==> config.mk <==
export PLATFORM = ihp-sg13g2
export DESIGN_NAME = dcf77_rx_gen
export DESIGN_NICKNAME = d
export VERILOG_FILES = /design/src/rtl/dcf77_pkg.sv /design/src/rtl/dcf77_pulse_filter.sv /design/src/rtl/dcf77_rx_gen.sv
export SDC_FILE = /design/constraint.sdc
export NUM_CORES = 1
export LEC_CHECK = 0
export ABC_AREA = 1
export BUFFER_PORTS_ARGS = -buffer_cell sg13g2_buf_2
export CAP_MARGIN = 10
export CORE_MARGIN = 22
export CORE_UTILIZATION = 55
export DETAILED_ROUTE_END_ITERATION = 8
export PLACE_DENSITY = 0.82
export SETUP_SLACK_MARGIN = 0.02
export SLEW_MARGIN = 0
export SYNTH_ARGS = -nofsm -noshare
export SYNTH_HDL_FRONTEND = slang
export SYNTH_SLANG_ARGS = --single-unit
==> constraint.sdc <==
create_clock -name clk -period 3 [get_ports clk]
set_input_delay 0 -clock clk [delete_from_list [all_inputs] [get_ports clk]]
set_output_delay 0 -clock clk [all_outputs]
set_load 0.05 [all_outputs]
==> src/rtl/dcf77_pkg.sv <==
// Shared types, frame field offsets and the minute-frame content check for the
// DCF77 receiver.
package dcf77_pkg;

  typedef enum logic [2:0] {
    ERR_NONE    = 3'd0,
    ERR_NOSYNC  = 3'd1,
    ERR_LENGTH  = 3'd2,
    ERR_PULSE   = 3'd3,
    ERR_CONTENT = 3'd4,
    ERR_LOSS    = 3'd5
  } err_t;

  typedef enum logic {
    HUNT = 1'b0,
    RECV = 1'b1
  } state_t;

  localparam int unsigned OFS_START      = 0;
  localparam int unsigned OFS_LEAP_ANN   = 19;
  localparam int unsigned OFS_TIME_START = 20;
  localparam int unsigned OFS_MIN        = 21;
  localparam int unsigned OFS_P1         = 28;
  localparam int unsigned OFS_HOUR       = 29;
  localparam int unsigned OFS_P2         = 35;
  localparam int unsigned OFS_DAY        = 36;
  localparam int unsigned OFS_WDAY       = 42;
  localparam int unsigned OFS_MON        = 45;
  localparam int unsigned OFS_YEAR       = 50;
  localparam int unsigned OFS_P3         = 58;

  function automatic logic bcd_in(input logic [3:0] units, input logic [3:0] tens,
                                  input int unsigned lo, input int unsigned hi);
    int unsigned v;
    v = 10 * 32'(tens) + 32'(units);
    return (units < 4'd10) && (v >= lo) && (v <= hi);
  endfunction

  function automatic logic frame_ok(input logic [58:0] f);
    logic ok;
    ok = ~f[OFS_START] & f[OFS_TIME_START];
    ok &= ~^f[OFS_P1:OFS_MIN];
    ok &= ~^f[OFS_P2:OFS_HOUR];
    ok &= ~^f[OFS_P3:OFS_DAY];
    ok &= bcd_in(f[OFS_MIN +: 4], {1'b0, f[OFS_MIN+4 +: 3]}, 0, 59);
    ok &= bcd_in(f[OFS_HOUR +: 4], {2'b0, f[OFS_HOUR+4 +: 2]}, 0, 23);
    ok &= bcd_in(f[OFS_DAY +: 4], {2'b0, f[OFS_DAY+4 +: 2]}, 1, 31);
    ok &= (f[OFS_WDAY +: 3] != 3'd0);
    ok &= bcd_in(f[OFS_MON +: 4], {3'b0, f[OFS_MON+4]}, 1, 12);
    ok &= bcd_in(f[OFS_YEAR +: 4], f[OFS_YEAR+4 +: 4], 0, 99);
    return ok;
  endfunction

endpackage

==> src/rtl/dcf77_pulse_filter.sv <==
// Synchronises the raw DCF77 pulse, rejects short glitches with a majority vote
// and produces tick-aligned rise/fall strobes.
module dcf77_pulse_filter #(
  parameter int unsigned FILTER_TAPS = 3
) (
  input  logic clk,
  input  logic rst,
  input  logic clk_en,
  input  logic rx,
  output logic rise,
  output logic fall,
  output logic level
);

  logic [1:0]             sync_q;
  logic [FILTER_TAPS-1:0] taps;
  logic [1:0]             edge_q;
  logic [2:0]             ones;
  logic                   maj;

  always_comb begin
    ones = '0;
    for (int unsigned i = 0; i < FILTER_TAPS; i++) begin
      ones = ones + 3'(taps[i]);
    end
    maj = (ones > 3'(FILTER_TAPS / 2));
  end

  always_ff @(posedge clk or posedge rst) begin
    if (rst) begin
      sync_q <= '0;
      taps   <= '0;
      edge_q <= '0;
    end else if (clk_en) begin
      sync_q <= {sync_q[0], rx};
      taps   <= {taps[FILTER_TAPS-2:0], sync_q[1]};
      edge_q <= {edge_q[0], maj};
    end
  end

  // Registered pipe keeps rise and fall mutually exclusive within a tick.
  assign rise  = edge_q[0] & ~edge_q[1];
  assign fall  = ~edge_q[0] & edge_q[1];
  assign level = edge_q[0];

endmodule

==> src/rtl/dcf77_rx_gen.sv <==
// DCF77 minute-frame receiver: pulse classification, second indexing, minute
// gap detection with leap-second length handling and frame validation.
module dcf77_rx_gen
  import dcf77_pkg::*;
#(
  parameter int unsigned TICK_PER_SEC = 100,
  parameter int unsigned FILTER_TAPS  = 3,
  parameter int unsigned BIT_THRESH   = 15,
  parameter int unsigned PULSE_MIN    = 5,
  parameter int unsigned PULSE_MAX    = 25,
  parameter int unsigned GAP_MIN      = 150,
  parameter int unsigned LOSS_TICKS   = 250,
  parameter int unsigned FRAME_BITS   = 59
) (
  input  logic                  clk,
  input  logic                  rst,
  input  logic                  clk_en,
  input  logic                  rx,
  output logic [FRAME_BITS-1:0] data_hold,
  output logic [2:0]            err_code,
  output logic                  error,
  output logic                  locked,
  output logic [5:0]            bit_count,
  output logic                  sync
);

  if (FILTER_TAPS < 3 || FILTER_TAPS > 7 || FILTER_TAPS % 2 == 0 || TICK_PER_SEC == 0)
  begin : g_param_check
    $error("dcf77_rx_gen: FILTER_TAPS must be odd in 3..7 and TICK_PER_SEC nonzero");
  end

  localparam logic [5:0] THRESH_W = 6'(BIT_THRESH);
  localparam logic [5:0] PMIN_W   = 6'(PULSE_MIN);
  localparam logic [5:0] PMAX_W   = 6'(PULSE_MAX);
  localparam logic [8:0] GAP_W    = 9'(GAP_MIN);
  localparam logic [8:0] LOSS_W   = 9'(LOSS_TICKS);
  localparam logic [5:0] FB_W     = 6'(FRAME_BITS);
  localparam logic [5:0] FB_LEAP  = 6'(FRAME_BITS + 1);

  logic rise, fall, level;

  dcf77_pulse_filter #(
    .FILTER_TAPS(FILTER_TAPS)
  ) u_filter (
    .clk   (clk),
    .rst   (rst),
    .clk_en(clk_en),
    .rx    (rx),
    .rise  (rise),
    .fall  (fall),
    .level (level)
  );

  state_t                state;
  err_t                  err_q;
  logic [5:0]            width;
  logic [8:0]            spacing;
  logic [FRAME_BITS-1:0] data_shift;
  logic                  pulse_err;
  logic                  close_pend;
  logic                  frame_valid;

  logic       d, bad_width, gap, loss;
  logic [5:0] exp_len;

  always_comb begin
    d         = (width >= THRESH_W);
    bad_width = (width < PMIN_W) || (width > PMAX_W);
    gap       = (spacing > GAP_W);
    loss      = (spacing == LOSS_W);
    exp_len   = data_shift[OFS_LEAP_ANN] ? FB_LEAP : FB_W;
  end

  always_ff @(posedge clk or posedge rst) begin
    if (rst) begin
      state       <= HUNT;
      err_q       <= ERR_NOSYNC;
      width       <= '0;
      spacing     <= '0;
      data_shift  <= '0;
      data_hold   <= '0;
      bit_count   <= '0;
      pulse_err   <= 1'b0;
      close_pend  <= 1'b0;
      frame_valid <= 1'b0;
      locked      <= 1'b0;
    end else if (clk_en) begin
      frame_valid <= 1'b0;

      if (rise)               width <= 6'd1;
      else if (level && width != '1) width <= width + 6'd1;

      if (rise)               spacing <= '0;
      else if (spacing != '1) spacing <= spacing + 9'd1;

      // Loss outranks a pending frame close in the same tick.
      if (loss) begin
        err_q      <= ERR_LOSS;
        locked     <= 1'b0;
        state      <= HUNT;
        close_pend <= 1'b0;
        bit_count  <= '0;
        pulse_err  <= 1'b0;
        data_shift <= '0;
      end else if (state == HUNT) begin
        if (rise && gap) begin
          state      <= RECV;
          bit_count  <= '0;
          pulse_err  <= 1'b0;
          data_shift <= '0;
        end
      end else if (close_pend) begin
        close_pend <= 1'b0;
        if (bit_count != exp_len)             err_q <= ERR_LENGTH;
        else if (pulse_err)                   err_q <= ERR_PULSE;
        else if (!frame_ok(59'(data_shift)))  err_q <= ERR_CONTENT;
        else begin
          err_q       <= ERR_NONE;
          data_hold   <= data_shift;
          frame_valid <= 1'b1;
          locked      <= 1'b1;
        end
        bit_count  <= '0;
        pulse_err  <= 1'b0;
        data_shift <= '0;
      end else if (rise && gap) begin
        close_pend <= 1'b1;
      end else if (fall) begin
        if (bit_count < FB_W) data_shift[bit_count] <= d;
        pulse_err <= pulse_err | bad_width | ((bit_count == FB_W) & d);
        if (bit_count != '1) bit_count <= bit_count + 6'd1;
      end
    end
  end

  assign err_code = err_q;
  assign error    = (err_q != ERR_NONE);
  assign sync     = frame_valid & clk_en;

endmodule

==> impl_metrics.ini, run 1 <==
[run_status]
outcome = complete, but fails checks
violations = fanout limit

[sta]
setup_tns_ns = 0
slew_viol_final = 0
setup_violations = 0
rsz0062_at_grt = no
min_period_ns = 2.13
max_slew_margin_pct = 71.0
worstMarginPinSlew_ns = 0.727
final.period_utilization_pct = 70.9
max_freq_ghz = 0.470
drv_fanout = 1
final-hold-violation-count = 0
finClkSkew_ns = 0.0106

[route]
wire_per_inst_um = 22.9
drtPass1Iterations = 5
vias = 8159
via_per_inst = 5.90
drt_iter0_drc = 492
wirelength_um = 31700
drc = 0
antenna_left = 0

[yosys]
yosys.area.top_type = dfrbpq_1
ys_seq_area_share_pct = 44.8
yosys_register_bits = 154
synthCells = 1230
synth_area_per_cell_um2 = 13.7
syn_nets = 1234
synth_top_cell_area_share_pct = 44.8
synth.distinct_cells = 30
synth_area_mm2 = 0.0168
ys_top_cells_by_area = dfrbpq_1 (45%), nand2_1 (20%), nand3_1 (8.0%), nand2_2 (4.6%), nor2_1 (4.3%)
ys_warn_count = 1

[pwr]
vdd_drop_max_mv = 8.08
p_int_mw = 4.70
p_sw_mw = 1.20
p_leak_nw = 835
seqPwrFrac_pct = 51.5
combPwrFrac_pct = 9.6
clkPwrFrac_pct = 39.0
switching_share_pct = 20.4
powerDensity_mw_per_mm2 = 315

[clocking]
path_clk_slew_ns = 0.02
cts_sinks = 154
ctsRootBufferMaster = buf_8
clk_latency_ns = 0.38
clockBufferDepth = 3
cts_tree = built
cts.htree.levels = 5
tritoncts.num_buffers = 49

[finish]
finish.instance_area_mm2 = 0.0187
layout-drive-gt1-share_pct = 15.1
fillCellCount = 1596
layout_commonest_cell = nand2_1
layout-area-overhead-vs-synth_pct = 11.3
diodes = 0
mostFrequentLayoutCells = nand2_1 (457), dfrbpq_1 (154), nand3_1 (148)
nets = 1384

[place]
place.port_buffers = 74
dpl_cell_area_mm2 = 0.0171
hpwl_um = 23700
routabilityCongestion = 0.527

[floorplan]
row_count = 46
die-area_mm2 = 0.0479
ios = 75
core_area_mm2 = 0.0304
die_h_um = 219
die_w_um = 219
tapCellCount = 0
start_util_pct = 55.4

[worst_setup_path]
r2r_start = bit_count[1]
worstPathArrival_ns = 2.38
r2r_slack_ns = 0.87
r2r-end = data_hold[55]
end_kind = flip-flop
critPathLaunchType = flip-flop
reg2regPathDepth = 11
crit_fanout = 8
cp.required_ns = 3.26
path_class = flip-flop to flip-flop

[global_routing]
grt_pass1_wl_um = 50800
globalRoutemetal3Util_pct = 13.8
grt_start_max_net_pins = 17
globalRouteOverflowTotal = 0
first_global_vias = 8101
grt-busiest-layer = Metal2
grt_use_total_pct = 8.94
antenna_found_initial = 0
grt.metal4_usage_pct = 0.214
grt_use_metal2_pct = 22.8

[min_path]
worstHoldEndpoint = data_hold[0]
min_path_type = flip-flop to flip-flop
hold_start = data_hold[0]
whs_path_depth = 1

[job]
max_cap_viol_count = 0
repair_timing:
| action | 4_1_cts | 5_1_grt |
|---|---|---|
| gates resized for setup | 0 | 0 |
| hold endpoints to repair | 11 | 0 |
| setup buffers | 0 | 0 |
| hold buffers | 5 | 0 |
Yosys cell counts:
master / number
nor2b_1: 4
nand3b_1: 3
a21o_1: 2
dfrbpq_1: 154
buf_8: 15
o21ai_1: 29
nor3_1: 19
xor2_1: 11
nor3_2: 1
a21oi_2: 1
buf_4: 7
nand4_1: 3
or2_1: 1
nand2_1: 457
a21oi_1: 26
buf_2: 28
inv_2: 3
nor2_2: 6
buf_16: 5
a22oi_1: 4
nor2_1: 100
nand2b_2: 1
inv_1: 67
buf_1: 24
nand3_1: 148
nand2b_1: 12
and2_1: 2
inv_4: 2
nand2_2: 71
xnor2_1: 24
stage by stage:
stage | setup WS (ns) | power (mW) | hold slack (ns) | utilization (%) | std cells
CTS | 0.874 | 5.92 | 0.277 | 61.6 | 1384
finish | 0.873 | 5.90 | 0.277 | 61.6 | 1384
global route | 0.667 | 6.09 | 0.292 | 61.6 | 1384
detailed placement | 0.880 | 3.61 | 0.171 | 56.3 | 1324
global placement | 1.05 | 3.59 | 0.171 | 56.3 | 1324
floorplan | 0.169 | 3.54 | 0.0994 | - | 1230
kinds of logic (layout without fill, tap and decap cells):
kind of cell / Yosys count / count (layout) / synth area share [%]
AND/OR/NAND/NOR: 828 / 828 / 39.6
flip-flops: 154 / 154 / 44.8
AO/OA/AOI/OAI: 62 / 62 / 3.46
XOR/XNOR: 35 / 35 / 3.02
buffers and inverters: 151 / 305 / 9.03
power groups by stage:
| stage | Sequential [mW] | Combinational, mW | Clock, mW |
|---|---|---|---|
| floorplan | 3.08 | 0.453 | 0 |
| global placement | 3.05 | 0.535 | 0 |
| detailed placement | 3.06 | 0.550 | 0 |
| CTS | 3.04 | 0.562 | 2.32 |
| global route | 3.05 | 0.626 | 2.42 |
| finish | 3.04 | 0.566 | 2.30 |
sequential cells by signal, summed over array words and instances, names as in the netlist:
name and count:
u_filter.taps 3, u_filter.sync_q 2, data_hold 59, bit_count 6
state 1, pulse_err 1, locked 1, u_filter.edge_q 2
width 6, close_pend 1, spacing 9, frame_valid 1
err_code 3, data_shift 59
layout make-up:
class | count | area (um^2) | share of cell area [%]
timing repair buffer | 178 | 1470 | 7.87
clock buffer | 49 | 1500 | 8.03
sequential | 154 | 7540 | 40.3
clock inverter | 6 | 32.7 | 0.174
inverter | 72 | 408 | 2.18
multi-input combinational | 925 | 7760 | 41.4
worst max-delay path by stage:
stage / slack (ns) / end / from / cells past startpoint
detailed placement: 0.88 / data_hold[55] / bit_count[1] / 11
floorplan: 0.17 / bit_count[0] / rst / 1
global placement: 1.05 / data_hold[51] / data_shift[46] / 14
finish: 0.87 / data_hold[55] / bit_count[1] / 11
CTS: 0.87 / data_hold[55] / bit_count[1] / 11
global route: 0.67 / data_hold[17] / bit_count[1] / 11
routing by layer:
layer / wire, um / vias up
Metal1: - / 4280
Metal3: 13400 / 255
Metal2: 16700 / 3616
Metal5: 46 / -
Metal4: 1490 / 8
critical path, cell delays in order, from the launching register on:
cell	delay (ns)
dfrbpq_1	0.27
nand2_2	0.12
nor2_2	0.18
inv_1	0.09
a21oi_2	0.10
nand2_2	0.08
nor3_2	0.22
nand3_1	0.38
buf_1	0.24
buf_1	0.22
nand2_2	0.06
nand2_1	0.05
(Power assumes the default switching activity.)
==> inputs of run 2 (changes only) <==
==> constraint.sdc (replaced) <==
create_clock -name clk -period 1.8 [get_ports clk]
set_input_delay 0 -clock clk [delete_from_list [all_inputs] [get_ports clk]]
set_output_delay 0 -clock clk [all_outputs]
set_load 0.05 [all_outputs]
==> impl_metrics.ini, run 2 (synthesis results as in run 1) <==
[run_status]
outcome = complete, but fails checks
violations = fanout limit

[floorplan]
ios = 75
core_area_mm2 = 0.0304
row_count = 46
die_w_um = 219
die_h_um = 219
die-area_mm2 = 0.0479
tapCellCount = 0
start_util_pct = 55.4

[finish]
top_regs = data_hold (59), data_shift (59), spacing (9)
fillCellCount = 1584
layout_commonest_cell = nand2_1
final_util_pct = 63.0
ff_latch_area_mm2 = 0.00756
layout-area-overhead-vs-synth_pct = 13.8
mostFrequentLayoutCells = nand2_1 (455), nand3_1 (148), dfrbpq_1 (145)
finish.instance_area_mm2 = 0.0192
multi_input_area_mm2 = 0.00777
instances_no_fill = 1417
nets = 1417
diodes = 0
layout-drive-gt1-share_pct = 18.2

[sta]
finClkSkew_ns = 0.0136
drv_fanout = 1
setup_violations = 0
worstMarginPinSlew_ns = 0.574
min_period_ns = 1.68
slew_viol_final = 0
final.period_utilization_pct = 93.6
max_freq_ghz = 0.594
final-hold-violation-count = 0
fin_ws_ns = 0.116
max_slew_margin_pct = 77.1
rsz0062_at_grt = yes

[route]
drt_iter0_drc = 447
top_layer_used = Metal5
antenna_left = 0
wirelength_um = 31800
drc = 0
route.metal3.wl_um = 13900
vias = 8298
metal2_length_um = 16200
route.metal4.wl_um = 1710
via_per_inst = 5.86
wire_per_inst_um = 22.4
drtPass1Iterations = 5

[place]
place.port_buffers = 74
place_ws_ns = -0.0252
place_inst = 1350
dpl_cell_area_mm2 = 0.0174
hpwl_um = 24100
routabilityCongestion = 0.525

[worst_setup_path]
critPathLaunchType = flip-flop
r2r_start = data_shift[54]
crit_path_start = data_shift[54]
end_kind = flip-flop
path_class = flip-flop to flip-flop
r2r-end = data_hold[10]
worstPathArrival_ns = 1.94
cp.required_ns = 2.05
crit_fanout = 8
reg2regPathDepth = 13
r2r_slack_ns = 0.12

[pwr]
seqPwrFrac_pct = 51.4
p_sw_mw = 1.99
powerDensity_mw_per_mm2 = 515
vdd_drop_max_mv = 6.42
p_leak_nw = 812
combPwrFrac_pct = 10.1
p_int_mw = 7.88
switching_share_pct = 20.1
clkPwrFrac_pct = 38.5

[clocking]
path_clk_slew_ns = 0.02
cts_tree = built
clockBufferDepth = 3
tritoncts.num_buffers = 49
cts_sinks = 154
clk_latency_ns = 0.38
ctsRootBufferMaster = buf_8
cts.htree.levels = 5

[global_routing]
grt_use_total_pct = 8.84
first_global_vias = 8261
antenna_found_initial = 0
grt_pass1_wl_um = 50200
grt_start_max_net_pins = 17
globalRouteOverflowTotal = 0

[job]
max_cap_viol_count = 0

[min_path]
min_path_type = input pin to async pin
[run 2: cell types whose count changed in the layout (fill, tap and decap cells not counted), moves of 2 or more]
cell	change
buf_1	-2
buf_4	+7
nand2_1	-2
dfrbpq_1	-9
nand2_2	+2
buf_8	+4
buf_2	+24
dfrbpq_2	+9
[run 2: what timing repair did]
action                                 4_1_cts  5_1_grt
setup buffers                                1        6
hold buffers                                 5        0
cloned                                       0        0
endpoints found under the hold margin       10        0
resized for setup                            0       34
setup endpoints to repair                   24      106
pin swaps                                    1        5
[run 2: worst max path at each step]
stage	endpoint	slack, ns
after global routing	bit_count[1]	-0.02
after global placement	data_hold[6]	0.02
after detailed placement	data_hold[8]	-0.03
after floorplan	data_hold[1]	0.24
final	data_hold[10]	0.12
after CTS	data_shift[12]	0.02
[run 2: routing by layer]
layer   vias up  GRT usage (%)
Metal5        -              0
Metal1     4342              -
Metal2     3704           21.8
Metal3      247           13.8
Metal4        5          0.687
[run 2: worst max-delay path, cell delays in order (launching register included)]
cell	delay [ns]
dfrbpq_1	0.25
xor2_1	0.16
xnor2_1	0.20
inv_1	0.10
nand3_1	0.06
nand2_1	0.10
nand2_1	0.05
nand2_1	0.06
nor2_2	0.09
buf_8	0.11
buf_8	0.08
buf_1	0.11
nand3_1	0.12
nand2_1	0.06
[run 2: through the flow]
step	hold slack, ns	setup TNS [ns]	total power [mW]
6_report	0.272	0	9.86
5_1_grt	0.270	-0.0575	10.2
4_1_cts	0.268	0	9.87
3_5_place_dp	0.182	-0.166	6.06
3_3_place_gp	0.169	0	6.03
2_1_floorplan	0.0994	0	5.87
[run 2: power groups by stage]
stage | Combinational (mW) | Clock (mW) | Sequential, mW
floorplan | 0.755 | 0 | 5.12
global placement | 0.942 | 0 | 5.09
detailed placement | 0.955 | 0 | 5.10
CTS | 0.975 | 3.83 | 5.06
global route | 1.10 | 4.00 | 5.08
finish | 0.999 | 3.80 | 5.07
[run 2: layout make-up]
| class | instances | share of cell area, % |
|---|---|---|
| multi-input combinational | 925 | 40.6 |
| sequential | 154 | 39.5 |
| timing repair buffer | 211 | 9.78 |
| clock buffer | 49 | 7.85 |
| inverter | 72 | 2.14 |
| clock inverter | 6 | 0.171 |
==> inputs of run 3 (changes only) <==
--- a/config.mk
+++ b/config.mk
@@ -12,6 +12,7 @@
 export CORE_UTILIZATION = 55
 export DETAILED_ROUTE_END_ITERATION = 8
 export PLACE_DENSITY = 0.82
+export RECOVER_POWER = 25
 export SETUP_SLACK_MARGIN = 0.02
 export SLEW_MARGIN = 0
 export SYNTH_ARGS = -nofsm -noshare
==> impl_metrics.ini, run 3 (synthesis results as in run 1) <==
[pwr]
seqPwrFrac_pct = 51.4
clkPwrFrac_pct = 38.5
vdd_drop_max_mv = 11.3
combPwrFrac_pct = 10.1
switching_share_pct = 20.1
p_leak_nw = 812
powerDensity_mw_per_mm2 = 516
finalPower_mw = 9.86
p_sw_mw = 1.99
p_int_mw = 7.87

[clocking]
tritoncts.num_buffers = 49
ctsRootBufferMaster = buf_8
cts_sinks = 154
path_clk_slew_ns = 0.02
clockBufferDepth = 3
cts.htree.levels = 5
clk_latency_ns = 0.38
cts_tree = built

[sta]
hold_slack_ns = 0.275
final.period_utilization_pct = 93.8
setup_violations = 0
max_freq_ghz = 0.592
fin_ws_ns = 0.112
min_period_ns = 1.69
rsz0062_at_grt = yes
slew_viol_final = 0
drv_fanout = 1
finClkSkew_ns = 0.0121
max_slew_margin_pct = 77.7
worstMarginPinSlew_ns = 0.560
final-hold-violation-count = 0

[worst_setup_path]
cp.required_ns = 2.05
worstPathArrival_ns = 1.94
crit_fanout = 8
path_common_cell = nand2_1
worstPathCellList = xor2_1 -> xnor2_1 -> inv_1 -> nand3_1 -> nand2_1 -> nand2_1 -> nand2_1 -> nor2_2 -> buf_8 -> buf_8 -> buf_1 -> nand3_1 -> nand2_1
path_class = flip-flop to flip-flop
max_stage_delay_ns = 0.25
end_kind = flip-flop
cp_slowest_cell = dfrbpq_1
critPathLaunchType = flip-flop

[finish]
nets = 1417
layout-drive-gt1-share_pct = 16.3
layout_commonest_cell = nand2_1
layout-area-overhead-vs-synth_pct = 13.6
diodes = 0
mostFrequentLayoutCells = nand2_1 (455), nand3_1 (148), dfrbpq_1 (145)
top_regs = data_hold (59), data_shift (59), spacing (9)

[run_status]
outcome = complete, but fails checks
violations = fanout limit

[place]
place.port_buffers = 74
routabilityCongestion = 0.525
hpwl_um = 24100
place_ws_ns = -0.0252

[floorplan]
core_area_mm2 = 0.0304
start_util_pct = 55.4
die-area_mm2 = 0.0479
tapCellCount = 0
row_count = 46
die_w_um = 219
die_h_um = 219
ios = 75

[job]
max_cap_viol_count = 0

[global_routing]
grt_use_total_pct = 8.84
first_global_vias = 8261
grt_start_max_net_pins = 17
antenna_found_initial = 0
globalRouteOverflowTotal = 0
grt_pass1_wl_um = 50200

[route]
via_per_inst = 5.84
antenna_left = 0
wirelength_um = 31800
wire_per_inst_um = 22.4
drc = 0
vias = 8282
drt_iter0_drc = 424
drtPass1Iterations = 5

[min_path]
min_path_type = flip-flop to flip-flop
==> run 3: critical path, delay by kind of cell, from the launching register on <==
family        cells  cell delay, ns
simple gates      7            0.54
buf+inv           4            0.40
xor+xnor          2            0.36
flops             1            0.25
==> run 3: final cells by class <==
| type | count | area (um^2) |
|---|---|---|
| clock buffer | 49 | 1500 |
| sequential | 154 | 7560 |
| fill | 1590 | 11300 |
| multi-input combinational | 925 | 7770 |
| timing repair buffer | 211 | 1830 |
| inverter | 72 | 408 |
| clock inverter | 6 | 32.7 |
==> run 3: power by group through the flow <==
stage	clock network [mW]	registers [mW]	logic [mW]
finish	3.80	5.07	0.997
global route	4.00	5.08	1.10
CTS	3.83	5.06	0.975
detailed placement	0	5.10	0.955
global placement	0	5.09	0.942
floorplan	0	5.12	0.755
==> run 3: metal layers <==
| metal | global-route usage, % | vias up | wire (um) |
|---|---|---|---|
| Metal4 | 0.687 | 2 | 1660 |
| Metal5 | 0 | - | 19 |
| Metal2 | 21.8 | 3699 | 16200 |
| Metal3 | 13.8 | 243 | 13900 |
| Metal1 | - | 4338 | - |
==> run 3: path summary, 6_finish.rpt <==
| check | startpoint | endpoint | slack [ns] | cells past startpoint |
|---|---|---|---|---|
| max | data_shift[54] | data_hold[10] | 0.11 | 13 |
| min | data_hold[20] | data_hold[20] | 0.27 | 1 |
| max reg2reg | data_shift[54] | data_hold[10] | 0.11 | 13 |
| min reg2reg | data_hold[20] | data_hold[20] | 0.27 | 1 |
| max in group asynchronous | rst | data_shift[52] | 0.67 | 6 |
| min in group asynchronous | rst | data_hold[3] | 0.35 | 3 |
==> run 3: repair_timing <==
| item | 4_1_cts | 5_1_grt |
|---|---|---|
| setup endpoints to repair | 24 | 106 |
| gates resized for setup | 0 | 34 |
| hold buffers | 5 | 0 |
| pin swaps | 1 | 5 |
| hold endpoints to repair | 10 | 0 |
| setup buffers | 1 | 6 |
==> run 3: stage by stage <==
step | TNS, ns | cells | utilization (%) | cell area, um^2
after global routing | -0.0582 | 1417 | 62.9 | 19100
after detailed placement | -0.166 | 1350 | 57.2 | 17400
final | 0 | 1417 | 62.9 | 19100
after global placement | 0 | 1350 | 57.2 | 17400
after floorplan | 0 | 1230 | - | 16800
after CTS | 0 | 1411 | 62.6 | 19000
